**src/rtl/decimal_key_debouncer.sv**
```systemverilog
// Decimal keypad front end: synchronises ten raw key lines, debounces
// press/release, rejects multi-key chords and emits a registered one-hot key.
module decimal_key_debouncer #(
  parameter int DEBOUNCE_CYCLES = 16,
  parameter int CNT_W           = 5
) (
  input  logic       clk,
  input  logic       rst,
  input  logic [9:0] keys_in,
  output logic [9:0] key_onehot,
  output logic       key_valid,
  output logic       key_held,
  output logic       multi_err
);

  typedef enum logic [1:0] {
    IDLE,
    DEBOUNCE,
    PRESSED,
    RELEASE
  } state_t;

  localparam logic [CNT_W-1:0] CNT_ONE  = CNT_W'(1);
  localparam logic [CNT_W-1:0] CNT_DONE = CNT_W'(DEBOUNCE_CYCLES);
  localparam logic [CNT_W-1:0] CNT_MAX  = '1;

  state_t           state;
  logic [9:0]       s1;
  logic [9:0]       keys_sync;
  logic [9:0]       cand;
  logic [CNT_W-1:0] cnt;
  logic [CNT_W-1:0] cnt_inc;
  logic             sync_zero;
  logic             cand_one_hot;

  // saturating increment so a stuck count can never wrap
  assign cnt_inc      = (cnt == CNT_MAX) ? cnt : cnt + CNT_ONE;
  assign sync_zero    = (keys_sync == '0);
  assign cand_one_hot = (cand != '0) && ((cand & (cand - 10'd1)) == '0);

  always_ff @(posedge clk) begin
    if (rst) begin
      s1         <= '0;
      keys_sync  <= '0;
      cand       <= '0;
      cnt        <= '0;
      state      <= IDLE;
      key_onehot <= '0;
      key_valid  <= 1'b0;
      key_held   <= 1'b0;
      multi_err  <= 1'b0;
    end else begin
      s1        <= keys_in;
      keys_sync <= s1;
      key_valid <= 1'b0;
      multi_err <= 1'b0;
      case (state)
        IDLE: begin
          if (!sync_zero) begin
            cand  <= keys_sync;
            cnt   <= CNT_ONE;
            state <= DEBOUNCE;
          end
        end
        DEBOUNCE: begin
          if (sync_zero) begin
            state <= IDLE;
          end else if (keys_sync != cand) begin
            cand <= keys_sync;
            cnt  <= CNT_ONE;
          end else begin
            cnt <= cnt_inc;
            if (cnt_inc == CNT_DONE) begin
              if (cand_one_hot) begin
                key_onehot <= cand;
                key_valid  <= 1'b1;
                key_held   <= 1'b1;
                state      <= PRESSED;
              end else begin
                // release count starts fresh so a chord cannot lock us out
                multi_err <= 1'b1;
                cnt       <= '0;
                state     <= RELEASE;
              end
            end
          end
        end
        PRESSED: begin
          if (keys_sync != cand) begin
            cnt      <= '0;
            key_held <= 1'b0;
            state    <= RELEASE;
          end
        end
        RELEASE: begin
          if (sync_zero) begin
            cnt <= cnt_inc;
            if (cnt_inc == CNT_DONE) begin
              state <= IDLE;
            end
          end else begin
            cnt <= '0;
          end
        end
        default: begin
          state <= IDLE;
        end
      endcase
    end
  end

endmodule

```
**config.mk**
```make
export PLATFORM = ihp-sg13g2
export DESIGN_NAME = decimal_key_debouncer
export DESIGN_NICKNAME = d
export VERILOG_FILES = /design/src/rtl/decimal_key_debouncer.sv
export SDC_FILE = /design/constraint.sdc
export NUM_CORES = 1
export LEC_CHECK = 0
export ABC_AREA = 1
export BUFFER_PORTS_ARGS = -buffer_cell sg13g2_buf_4
export CORE_MARGIN = 20
export CORE_UTILIZATION = 45
export CTS_CLUSTER_DIAMETER = 40
export DETAILED_ROUTE_END_ITERATION = 8
export PLACE_DENSITY = 0.65
export RECOVER_POWER = 25
export SYNTH_ARGS = -nofsm -noshare
export SYNTH_HDL_FRONTEND = slang
export SYNTH_SLANG_ARGS = --single-unit
```
**constraint.sdc**
```tcl
create_clock -name clk -period 1.34 [get_ports clk]
set_input_delay 0.134 -clock clk [delete_from_list [all_inputs] [get_ports clk]]
set_output_delay 0.134 -clock clk [all_outputs]
set_load 0.05 [all_outputs]
```
==> results.md, run 1 <==
- The worst hold path belongs to the class input port to flip-flop.
- The count of synthesis-stage warnings from yosys is 1.
- The critical path contains buffers and inverters numbering 3 combined.
- In the routed design, unresolved DRC markers number 0.
- The number of max-fanout violations in the final report came to 0.
- The share of the clock period used by the worst path is 0.989.
- The final count of pins violating max slew is 0.
- The run finished with clean final reports.
- In this run the count of I/O pins placed on the die edge is 25.
- Counting tap cells, the placed design contains a total of 360 instances.
- The area growth from synthesis to layout is 25.3%.
- The synthesized design spends more area on one cell type than any other, namely sg13g2_dfrbpq_1.
- The residual antenna-violating net count after detailed routing is 0.
- The floorplan step defined a die boundary enclosing 19600 um2.
- The post-synthesis share of cell area spent on xor and xnor gates is 0.0291.
- The number of failing setup endpoints in the final timing report is 0.
- The stage delay of the slowest cell on the critical path is 0.22 ns.
- The total number of placement rows is 25.
- The critical path goes through buf_2 -> nand2_1 -> nand2_1 -> a21oi_1 -> nand3_1 -> nor2b_1 -> nand2_2 -> nor2_2 -> nand2_2 -> inv_4 -> buf_8 -> nor2_2 -> nor3_2.
- Setup repair after global routing could not meet its margin everywhere.
- For this block, the initial DRC count from the detailed router was 85.
- The half-perimeter wire length of the detailed placement result is 5020 um.
- The die span in y is 140 um.
- The congestion estimate from routability-driven global placement came to 0.491.
- The register bit count reported by yosys is 50.
- The global-route wire length before repair is 10800 um.
- The worst pin sits at a relative slew slack of 0.911.
- Data arrives at the worst endpoint at 1.43 ns.
- The critical path required time is 1.45 ns.
- The global-route total usage across every layer is 0.0492.
- The post-layout instance area is 5620 um2.
- Clock tree synthesis selected as its root buffer the cell sg13g2_buf_4.
- The flow inserted 0 tap cells.
- The average wire per standard cell is 16.6 um.
- For this design the static power due to leakage is 261 nW.
- The number of antenna violations at the first check in global routing is 0.
- The most used flip-flop cell after synthesis is sg13g2_dfrbpq_1.
- Clock latency on the worst-skew pair, taken at its later pin, is 0.24 ns.
- Port buffering added 24 buffers.
- The sequential fraction of the synthesis area is 0.546.
- The tree built by TritonCTS fans out to 50 sinks.
- The layout net count is 396.
- The TritonCTS clock tree is built.
- The synthesized netlist contains 27 unique library cells.
- The count of cells in the finished layout, fillers not included, comes to 388.
- The final number of hold-violating endpoints is 0.
- The maximum number of pins on one net before global-route repair is 9.
- The initial utilization of the core area, before any placement, comes to 0.478.
- The post-detailed-route via-to-cell ratio is 4.72.
- The synthesized instance count is 267.
- The share of cell area taken by muxes after synthesis is 0.
- For this design, the CTS-stage hold fixing added 0 buffers.
- After synthesis, the mean cell area works out to 16.8 um2.
- The nature of the critical path startpoint is a flip-flop.
- The clock slew at the register clock pins of the worst setup and hold paths is 0.05 ns.
- The synthesized-area fraction occupied by and/or/nand/nor cells is 0.295.
- The clock buffer count from CTS is 9.
- By startpoint and endpoint, the worst setup path is classified as flip-flop to flip-flop.
- The number of inserted diodes is 0.
- Measured along the x axis, the die boundary spans 140 um.
- Once placement finished, the instance area stood at 5320 um2.
- Summing every instance area after synthesis gives 4490 um2.
- The category of the worst setup path capture point is a flip-flop.
- The clock period minus worst slack is 1.32 ns.
- After synthesis, the cell types taking the most area are sg13g2_dfrbpq_1 55%, sg13g2_nor2_2 6.1%, sg13g2_nor2b_1 5.1%, sg13g2_nand2_1 4.7%, sg13g2_nor3_2 4.4%.
- Of the cells placed in the final design, the portion with a size suffix greater than 1 is 0.237.
- The worst voltage drop across the vdd grid is 7640 uV.
- For this design the ratio of total power to cell area is 655 nW/um2.
- The kind of cell adding the most delay to the critical path is simple AND/OR/NAND/NOR gates.
- The total core area is 9390 um2.
- At the pin with the least slew margin, the transition time is 0.224 ns.
- The detailed router placed 1833 vias in this run.
- On the critical path, the stage with the largest delay is an instance of sg13g2_dfrbpq_2.
- The first detailed-routing pass took 4 iterations.
- The H-tree was split into 3 levels.
- Max-cap violations in this run came to 0.
- The post-detailed-routing wire length is 6460 um.
- For this run, the top clock speed supported by timing is 755 MHz.
- The leftover overflow at the end of global routing is 0.
- Of the post-synthesis cell area, the dominant cell type holds 0.546.
- The largest family of logic cells by synthesized area is simple AND/OR/NAND/NOR gates.
- The fraction of the mapped netlist area in compound gates came to 0.0712.
- Total power for the finished layout comes to 0.00368 W.
- The number of global-route vias before repair is 1944.
- In this run the worst path has a maximum fanout of 8.
- The worst clock skew on the final layout is 0.00655 ns.
- In this run the deepest clock path goes through 2 buffers.
==> report_power, final <==
group | internal, W | total, W | switching (W)
combinational | 0.000345 | 0.000819 | 0.000474
sequential | 0.00220 | 0.00227 | 0.0000702
clock | 0.000261 | 0.000587 | 0.000326
==> cells by family after synthesis <==
family                    count (synthesis)
xor gates and xnor gates                  9
AOI/OAI and AO/OA                        35
buffers and inverters                    31
DFF                                      50
other                                     1
and+or+nand+nor                         141
==> registers in the layout (all words and copies together) (netlist names) <==
register,flops
cnt,5
state,2
multi_err,1
cand,10
key_valid,1
key_held,1
s1,10
keys_sync,10
key_onehot,10
==> routing by layer <==
| metal | vias up | track usage | wire length, um |
|---|---|---|---|
| Metal5 | - | 0 | 0 |
| Metal2 | 739 | 0.126 | 3610 |
| Metal4 | 0 | 0 | 59 |
| Metal3 | 10 | 0.0767 | 2790 |
| Metal1 | 1084 | - | - |
==> repair_timing <==
action / in CTS / in global routing
setup buffers: 2 / 11
resized for setup: 4 / 12
setup endpoints to repair: 10 / 20
pin swaps: 2 / 8
==> synthesized netlist by cell type, types with 2 or more instances <==
master / n
sg13g2_inv_2: 2
sg13g2_inv_4: 2
sg13g2_nor2_2: 25
sg13g2_nor3_2: 12
sg13g2_nor2_1: 24
sg13g2_xnor2_1: 5
sg13g2_inv_1: 18
sg13g2_nor2b_1: 25
sg13g2_buf_1: 6
sg13g2_nand3_1: 13
sg13g2_nand2b_1: 2
sg13g2_a21oi_1: 18
sg13g2_xor2_1: 4
sg13g2_nand2_1: 29
sg13g2_o21ai_1: 16
sg13g2_nand2_2: 2
sg13g2_dfrbpq_1: 50
sg13g2_nor3_1: 5
==> layout make-up <==
type / count / area, um2
Sequential cell: 50 / 2460
Inverter: 22 / 134
Tie cell: 50 / 363
Timing Repair Buffer: 66 / 713
Clock buffer: 9 / 131
Fill cell: 525 / 3770
Multi-Input combinational cell: 185 / 1780
Clock inverter: 6 / 32.7
==> per-stage QoR <==
| step | hold slack (ns) | TNS, ns | worst slack (ns) | utilization |
|---|---|---|---|---|
| floorplan | 0.224 | 0 | 0.155 | - |
| global placement | 0.248 | 0 | 0.0328 | 0.567 |
| detailed placement | 0.248 | -0.00843 | -0.00843 | 0.567 |
| CTS | 0.0280 | 0 | 0.0175 | 0.587 |
| global route | 0.0121 | -0.885 | -0.0828 | 0.598 |
| finish | 0.0456 | 0 | 0.0153 | 0.598 |
==> layout by cell type, fill, tap and decap left out <==
cell	n
sg13g2_dfrbpq_2	7
sg13g2_tiehi	50
sg13g2_a21oi_1	18
sg13g2_nor3_2	12
sg13g2_xnor2_1	5
sg13g2_nor3_1	5
sg13g2_buf_2	6
sg13g2_nor2_2	26
sg13g2_or2_1	1
sg13g2_buf_1	33
sg13g2_buf_8	3
sg13g2_xor2_1	4
sg13g2_inv_2	2
sg13g2_nand4_1	1
sg13g2_dlygate4sd2_1	3
sg13g2_nand2_1	27
sg13g2_nor2b_1	25
sg13g2_nand2b_1	2
sg13g2_inv_4	2
sg13g2_inv_1	24
sg13g2_buf_4	30
sg13g2_dfrbpq_1	43
sg13g2_o21ai_1	16
sg13g2_nor4_1	1
sg13g2_nand2_2	4
sg13g2_a22oi_1	1
sg13g2_nor2_1	23
sg13g2_nand3_1	13
sg13g2_and2_1	1
==> path summary, 6_finish.rpt <==
path / from / end / slack [ns] / depth (start not counted)
setup / recovery: cand[0] / key_onehot[5] / 0.02 / 13
hold / removal: keys_in[0] / s1[0] / 0.05 / 2
setup reg to reg: cand[0] / key_onehot[5] / 0.02 / 13
hold reg to reg: s1[0] / keys_sync[0] / 0.25 / 1
Power figures use the tool's default switching activity.
==> run 2: changes to the inputs <==
--- a/config.mk
+++ b/config.mk
@@ -9,6 +9,7 @@
 export BUFFER_PORTS_ARGS = -buffer_cell sg13g2_buf_4
 export CORE_MARGIN = 20
 export CORE_UTILIZATION = 45
+export CTS_BUF_LIST = sg13g2_buf_8
 export CTS_CLUSTER_DIAMETER = 40
 export DETAILED_ROUTE_END_ITERATION = 8
 export PLACE_DENSITY = 0.65
==> run 2 against run 1 <==
Net effect:
- register-to-register slack hardly changed
- global-route usage about the same
- clock skew is 0.0029 ns lower
- cell area up 2.7%
- worst setup slack improved by 0.014 ns
- largest power group unchanged
- largest cell class unchanged
- wire length increased by 0.50%
- critical path type unchanged
==> results.md, run 2 (synthesized netlist as in run 1, its figures left out) <==
- The total core area is 9390 um2 (unchanged).
- The area growth from synthesis to layout is 28.7%.
- The TritonCTS clock tree is built.
- The run finished with clean final reports.
- The total number of placement rows is 25 (unchanged).
- The capture point of the worst reg-to-reg path is cnt[4].
- By startpoint and endpoint, the worst setup path is classified as flip-flop to flip-flop.
- Setup repair after global routing could not meet its margin everywhere.
- The clock buffer count from CTS is 9 (unchanged).
- The number of max-fanout violations in the final report is 0 (unchanged).
- The number of antenna violations at the first check in global routing is 0 (unchanged).
- The cell depth of the worst setup path is 13 (unchanged).
- The critical path required time was 1.39 ns (-0.06 ns).
- The number of global-route vias before repair is 1949 (+0.26%).
- The die span in y is 140 um (unchanged).
- The number of cells on the worst hold path is 2 (unchanged).
- Tracing the worst setup path back leads to its startpoint at cand[0].
- The chip width was 140 um (unchanged).
- The worst-path maximum fanout is 4 (-4).
- The worst setup slack for register-to-register paths is 0.03 ns (about the same).
- STA classifies the critical path endpoint as a flip-flop.
- The headroom to the max-slew limit was 0.909 (-0.00125).
- The final number of hold-violating endpoints came to 0 (unchanged).
- The startpoint identified for the worst register-to-register timing path is cand[0].
- The power density normalized to cell area came to 695 nW/um2 (+6.1%).
- The stage delay of the slowest cell on the critical path is 0.22 ns (about the same).
- The worst voltage drop across the vdd grid is 5280 uV (-31%).
- The clock sink total came to 50 (unchanged).
- The number of buffers and inverters on the critical path was 2 (-1).
- The post-detailed-routing wire length is 6490 um (+0.50%).
- The count of hold-fix buffers inserted at cts came to 0 (unchanged).
- The number of failing setup endpoints in the final timing report came to 0 (unchanged).
- The final count of pins violating max slew is 0 (unchanged).
- The kind of cell with the highest combined delay along the critical path is simple AND/OR/NAND/NOR gates.
- The area of placed instances is 5320 um2 (unchanged).
- The leftover overflow at the end of global routing is 0 (unchanged).
- The global-route total usage across every layer was 0.0492 (+0.0000516).
- The top achievable clock speed is 763 MHz (+1.0%).
- The count of H-tree levels built during CTS is 3 (unchanged).
- The arrival time at the worst endpoint is 1.36 ns (-0.07 ns).
- The total via count in the routed design is 1837 (+0.22%).
- The layout net count is 395 (-0.25%).
- The final core utilization is 0.615 (+0.0162).
- The worst clock skew on the final layout is 0.00362 ns (-0.00293 ns).
- The maximum number of pins on one net before global-route repair is 9 (unchanged).
- The cell leakage power was 259 nW (-0.71%).
- In this run the worst hold path is classified as input port to flip-flop.
- The most common cell after layout, fill and taps aside is sg13g2_tiehi.
- The number of cells on the worst reg-to-reg path is 13 (unchanged).
- The number of buffer cells added on primary ports is 24 (unchanged).
- The residual antenna-violating net count after detailed routing was 0 (unchanged).
- The clock latency on the worst-skew pair came to 0.18 ns (-0.06 ns).
- The clock period minus worst slack was 1.31 ns (-0.0136 ns).
- The area enclosed by the die boundary came to 19600 um2 (unchanged).
- The share of the clock period used by the worst path is 0.978 (-0.0101).
- The post-layout instance area is 5770 um2 (+2.7%).
- The critical path goes through nor2_2 -> buf_1 -> nand3_1 -> nand2_1 -> nand3_1 -> nor2b_2 -> nand2_2 -> nor2_2 -> nand2_2 -> buf_2 -> nand2_1 -> nor2_1 -> nor2b_1.
- The post-placement setup slack came to -0.00843 ns (unchanged).
- The average wire per standard cell is 16.8 um (+0.76%).
- The final worst-path setup slack is 0.0289 ns (+0.0136 ns).
- The detailed-routing iteration count for the pre-antenna-repair pass is 4 (unchanged).
- The number of well taps was 0 (unchanged).
- In the layout the commonest cells are 50 x sg13g2_tiehi, 41 x sg13g2_dfrbpq_1, 32 x sg13g2_buf_1.
- The half-perimeter wire length of the detailed placement result came to 5020 um (unchanged).
- The I/O pin total is 25 (unchanged).
- The cell at the slowest stage of the critical path is sg13g2_dfrbpq_2.
- The worst hold slack is 0.107 ns (+0.0614 ns).
- The placer congestion estimate is 0.491 (unchanged).
- The fraction of layout cells with a size suffix above 1 was 0.261 (+0.0239).
- The DRC marker count from the first detailed-route iteration is 55 (-35%).
- The global-route wire length before repair is 10700 um (-0.27%).
- The starting density of the core is 0.478 (unchanged).
- The number of inserted diodes is 0 (unchanged).
- STA classifies the critical path startpoint as a flip-flop.
- The post-detailed-route via-to-cell ratio was 4.75 (+0.48%).
- The clock slew at the register clock pins of the worst setup and hold paths came to 0.03 ns (-0.02 ns).
- The slew at the pin closest to its max-slew limit was 0.227 ns (+0.00314 ns).
- The number of violations of the max-capacitance limit was 0 (unchanged).
- The destination of the critical timing path is cnt[4].
- The remaining routing DRC violations is 0 (unchanged).
- The filler cell count is 502 (-4.4%).
- The tree is rooted in a sg13g2_buf_8.
- The maximum buffer depth of the clock tree is 2 (unchanged).
[run 2: cell types whose count changed in the layout (fill, tap and decap cells not counted), sizes merged]
cell | before | now
buf | 72 | 71
[run 2: how the worst min path moves through the flow]
stage,start,to,slack [ns]
after floorplan,keys_in[0],s1[0],0.22
after global placement,s1[7],keys_sync[7],0.25
after detailed placement,s1[3],keys_sync[3],0.25
after CTS,keys_in[8],s1[8],0.1
after global routing,keys_in[3],s1[3],0.09
final,keys_in[0],s1[0],0.11
[run 2: layer usage]
layer / GRT usage / wire length [um] / vias to the layer above
Metal4: 0 / 115 / 0
Metal3: 0.0767 / 2820 / 17
Metal5: 0 / 0 / -
Metal2: 0.126 / 3560 / 735
Metal1: - / - / 1085
[run 2: per-stage QoR]
stage           TNS, ns  power [W]  instances
3_3_place_gp          0    0.00301        360
5_1_grt          -0.594    0.00421        387
4_1_cts               0    0.00394        375
2_1_floorplan         0    0.00280        316
6_report              0    0.00401        387
3_5_place_dp   -0.00843    0.00303        360
[run 2: layout make-up]
type	instances	area, um2	share of cell area
clock inverters	6	32.7	0.00566
inverters	22	134	0.0233
flip-flops and latches	50	2470	0.427
multi-input cells	185	1810	0.314
clock buffers	9	212	0.0368
repair buffers	65	751	0.130
tie cells	50	363	0.0629
[run 2: power breakdown]
| part | internal [W] | switching [W] |
|---|---|---|
| logic | 0.000361 | 0.000481 |
| clock network | 0.000507 | 0.000373 |
| registers | 0.00222 | 0.0000718 |
| total | 0.00308 | 0.000925 |
[run 2: repair_timing]
item / 4_1_cts / 5_1_grt
pin swaps: 2 / 12
setup buffers: 0 / 12
resized for setup: 4 / 23
setup endpoints to repair: 10 / 20
[run 2: worst reg2reg max path: cells and delay by family (launching register included)]
| family | cells | stage delay (ns) |
|---|---|---|
| flops | 1 | 0.22 |
| simple gates | 11 | 0.78 |
| buf+inv | 2 | 0.19 |
==> run 3: changes to the inputs <==
--- a/config.mk
+++ b/config.mk
@@ -6,7 +6,7 @@
 export NUM_CORES = 1
 export LEC_CHECK = 0
 export ABC_AREA = 1
-export BUFFER_PORTS_ARGS = -buffer_cell sg13g2_buf_4
+export BUFFER_PORTS_ARGS = -buffer_cell sg13g2_buf_2
 export CORE_MARGIN = 20
 export CORE_UTILIZATION = 45
 export CTS_BUF_LIST = sg13g2_buf_8
==> run 3 against run 2 <==
Net effect:
- sequential share of layout area is 1.2 points higher
- total power is 1.7% lower
- core utilization is 1.9 points lower
- clock skew hardly changed
- via count is 0.33% lower
==> results.md, run 3 (synthesized netlist as in run 1, its figures left out) <==
- The power density normalized to cell area is 704 nW/um2 (+1.3%).
- The critical path required time is 1.38 ns (about the same).
- The layer flagged by global routing as most heavily used is Metal2.
- The detailed-routing iteration count for the pre-antenna-repair pass is 4 (unchanged).
- The clock sink total is 50 (unchanged).
- The clock slew at the register clock pins of the worst setup and hold paths is 0.03 ns (about the same).
- The layout net count was 398 (+0.76%).
- The DRC marker count from the first detailed-route iteration is 62 (+13%).
- The share of the clock period used by the worst path was 0.985 (+0.00622).
- The number of buffer cells added on primary ports is 24 (unchanged).
- The post-placement setup slack is 0.0208 ns (+0.0293 ns).
- The leftover overflow at the end of global routing is 0 (unchanged).
- The worst-path maximum fanout came to 4 (unchanged).
- The worst voltage drop across the vdd grid came to 11300 uV (+110%).
- The global-route wire length before repair is 9950 um (-7.4%).
- The area enclosed by the die boundary is 19600 um2 (unchanged).
- The number of max-fanout violations in the final report is 0 (unchanged).
- The count of H-tree levels built during CTS is 3 (unchanged).
- The cell leakage power is 264 nW (+2.1%).
- The post-detailed-routing wire length is 6120 um (-5.7%).
- The global-route total usage across every layer is 0.0451 (-0.00418).
- The number of failing setup endpoints in the final timing report was 0 (unchanged).
- The maximum buffer depth of the clock tree is 2 (unchanged).
- The half-perimeter wire length of the detailed placement result is 4760 um (-5.1%).
- The die span in y was 140 um (unchanged).
- Setup repair after global routing could not meet its margin everywhere.
- The worst clock skew on the final layout is 0.00335 ns (-0.000269 ns).
- The setup path with the least slack is of type flip-flop to flip-flop.
- The flow ran to the end, and the final reports show no timing, DRC or antenna violations.
- The remaining routing DRC violations was 0 (unchanged).
- The placer congestion estimate is 0.492 (+0.27%).
- The arrival time at the worst endpoint came to 1.36 ns (about the same).
- The clock latency on the worst-skew pair was 0.17 ns (about the same).
- The final count of pins violating max slew is 0 (unchanged).
- The area of placed instances was 5150 um2 (-3.2%).
- The class of the most critical hold timing path is input port to flip-flop.
- The starting density of the core is 0.478 (unchanged).
- The Metal3 layer usage reported by global route is 0.0769 (+0.000181).
- The filler cell count came to 514 (+2.4%).
- The fraction of layout cells with a size suffix above 1 is 0.231 (-0.0302).
- The worst setup path is captured at a flip-flop.
- The top cell types in the final layout, fill and taps aside, are 50 x sg13g2_tiehi, 44 x sg13g2_dfrbpq_1, 40 x sg13g2_buf_1.
- The slew at the pin closest to its max-slew limit is 0.227 ns (-0.000613 ns).
- The total number of placement rows is 25 (unchanged).
- The chip width was 140 um (unchanged).
- The final worst-path setup slack is 0.0205 ns (-0.00833 ns).
- The residual antenna-violating net count after detailed routing is 0 (unchanged).
- The total negative setup slack was 0 ns (unchanged).
- The number of violations of the max-capacitance limit is 0 (unchanged).
- The worst setup path is launched from a flip-flop.
- The final cell count without fillers is 390 (+0.78%).
- The I/O pin total was 25 (unchanged).
- The maximum number of pins on one net before global-route repair is 9 (unchanged).
- The count of hold-fix buffers inserted at cts is 0 (unchanged).
- The headroom to the max-slew limit was 0.910 (about the same).
- The number of antenna violations at the first check in global routing is 0 (unchanged).
- The clock period minus worst slack is 1.32 ns (+0.00833 ns).
- The average wire per standard cell is 15.7 um (-6.4%).
- Clock tree synthesis selected as its root buffer the cell sg13g2_buf_8.
- The final number of hold-violating endpoints is 0 (unchanged).
- The number of well taps is 0 (unchanged).
- The post-layout instance area is 5600 um2 (-3.0%).
- The total via count in the routed design is 1831 (-0.33%).
- The top achievable clock speed is 758 MHz (-0.63%).
- The clock buffer count from CTS is 9 (unchanged).
- The area growth from synthesis to layout is 24.8%.
- The post-placement cell count is 357 (-0.83%).
- The post-detailed-route via-to-cell ratio came to 4.69 (-1.1%).
- The total core area came to 9390 um2 (unchanged).
- TritonCTS built the clock tree.
- The Metal4 track demand over resource was 0 (unchanged).
- Leaving out fill and tap cells, the most frequent cell in the layout is sg13g2_tiehi.
- The number of global-route vias before repair is 1811 (-7.1%).
- The Metal2 layer usage reported by global route is 0.107 (-0.0196).
- The number of inserted diodes is 0 (unchanged).
-- run 3: critical path, cell delays in order, from the launching register on --
cell             delay (ns)
sg13g2_dfrbpq_2        0.21
sg13g2_nor2_2          0.06
sg13g2_nand4_1         0.18
sg13g2_nor2_2          0.11
sg13g2_or2_1           0.09
sg13g2_nand2_2         0.06
sg13g2_nor2_2          0.09
sg13g2_nand2_2         0.12
sg13g2_inv_4           0.07
sg13g2_buf_1           0.08
sg13g2_nor2_1          0.03
sg13g2_nor3_1          0.08
-- run 3: final cells by class --
cell class,count,area [um2],area share
Inverter,22,136,0.0243
Multi-Input combinational cell,185,1780,0.319
Clock buffer,9,212,0.0379
Sequential cell,50,2460,0.440
Tie cell,50,363,0.0648
Clock inverter,6,32.7,0.00583
Timing Repair Buffer,68,610,0.109
-- run 3: path summary, 6_finish.rpt --
path | startpoint | endpoint | slack (ns) | depth (start not counted)
setup / recovery | cand[0] | key_held | 0.02 | 11
hold / removal | keys_in[7] | s1[7] | 0.11 | 2
setup reg to reg | cand[0] | key_held | 0.02 | 11
hold reg to reg | s1[6] | keys_sync[6] | 0.25 | 1
-- run 3: metrics by stage --
step | hold slack (ns) | total power [W] | utilization
2_1_floorplan | 0.224 | 0.00280 | -
3_3_place_gp | 0.249 | 0.00297 | 0.549
3_5_place_dp | 0.248 | 0.00298 | 0.549
4_1_cts | 0.101 | 0.00386 | 0.575
5_1_grt | 0.0970 | 0.00413 | 0.596
6_report | 0.112 | 0.00394 | 0.596
-- run 3: metal layers --
metal / vias up / wire length (um)
Metal5: - / 0
Metal4: 0 / 78
Metal3: 13 / 2820
Metal2: 724 / 3220
Metal1: 1094 / -
-- run 3: repair_timing --
item / 4_1_cts / 5_1_grt
resized for setup: 0 / 14
setup endpoints to repair: 0 / 25
setup buffers: 0 / 18
-- run 3: report_power, final --
group / switching [W] / total [W] / internal, W
registers: 0.0000821 / 0.00230 / 0.00221
clock network: 0.000352 / 0.000859 / 0.000507
logic: 0.000454 / 0.000785 / 0.000331
total: 0.000888 / 0.00394 / 0.00305
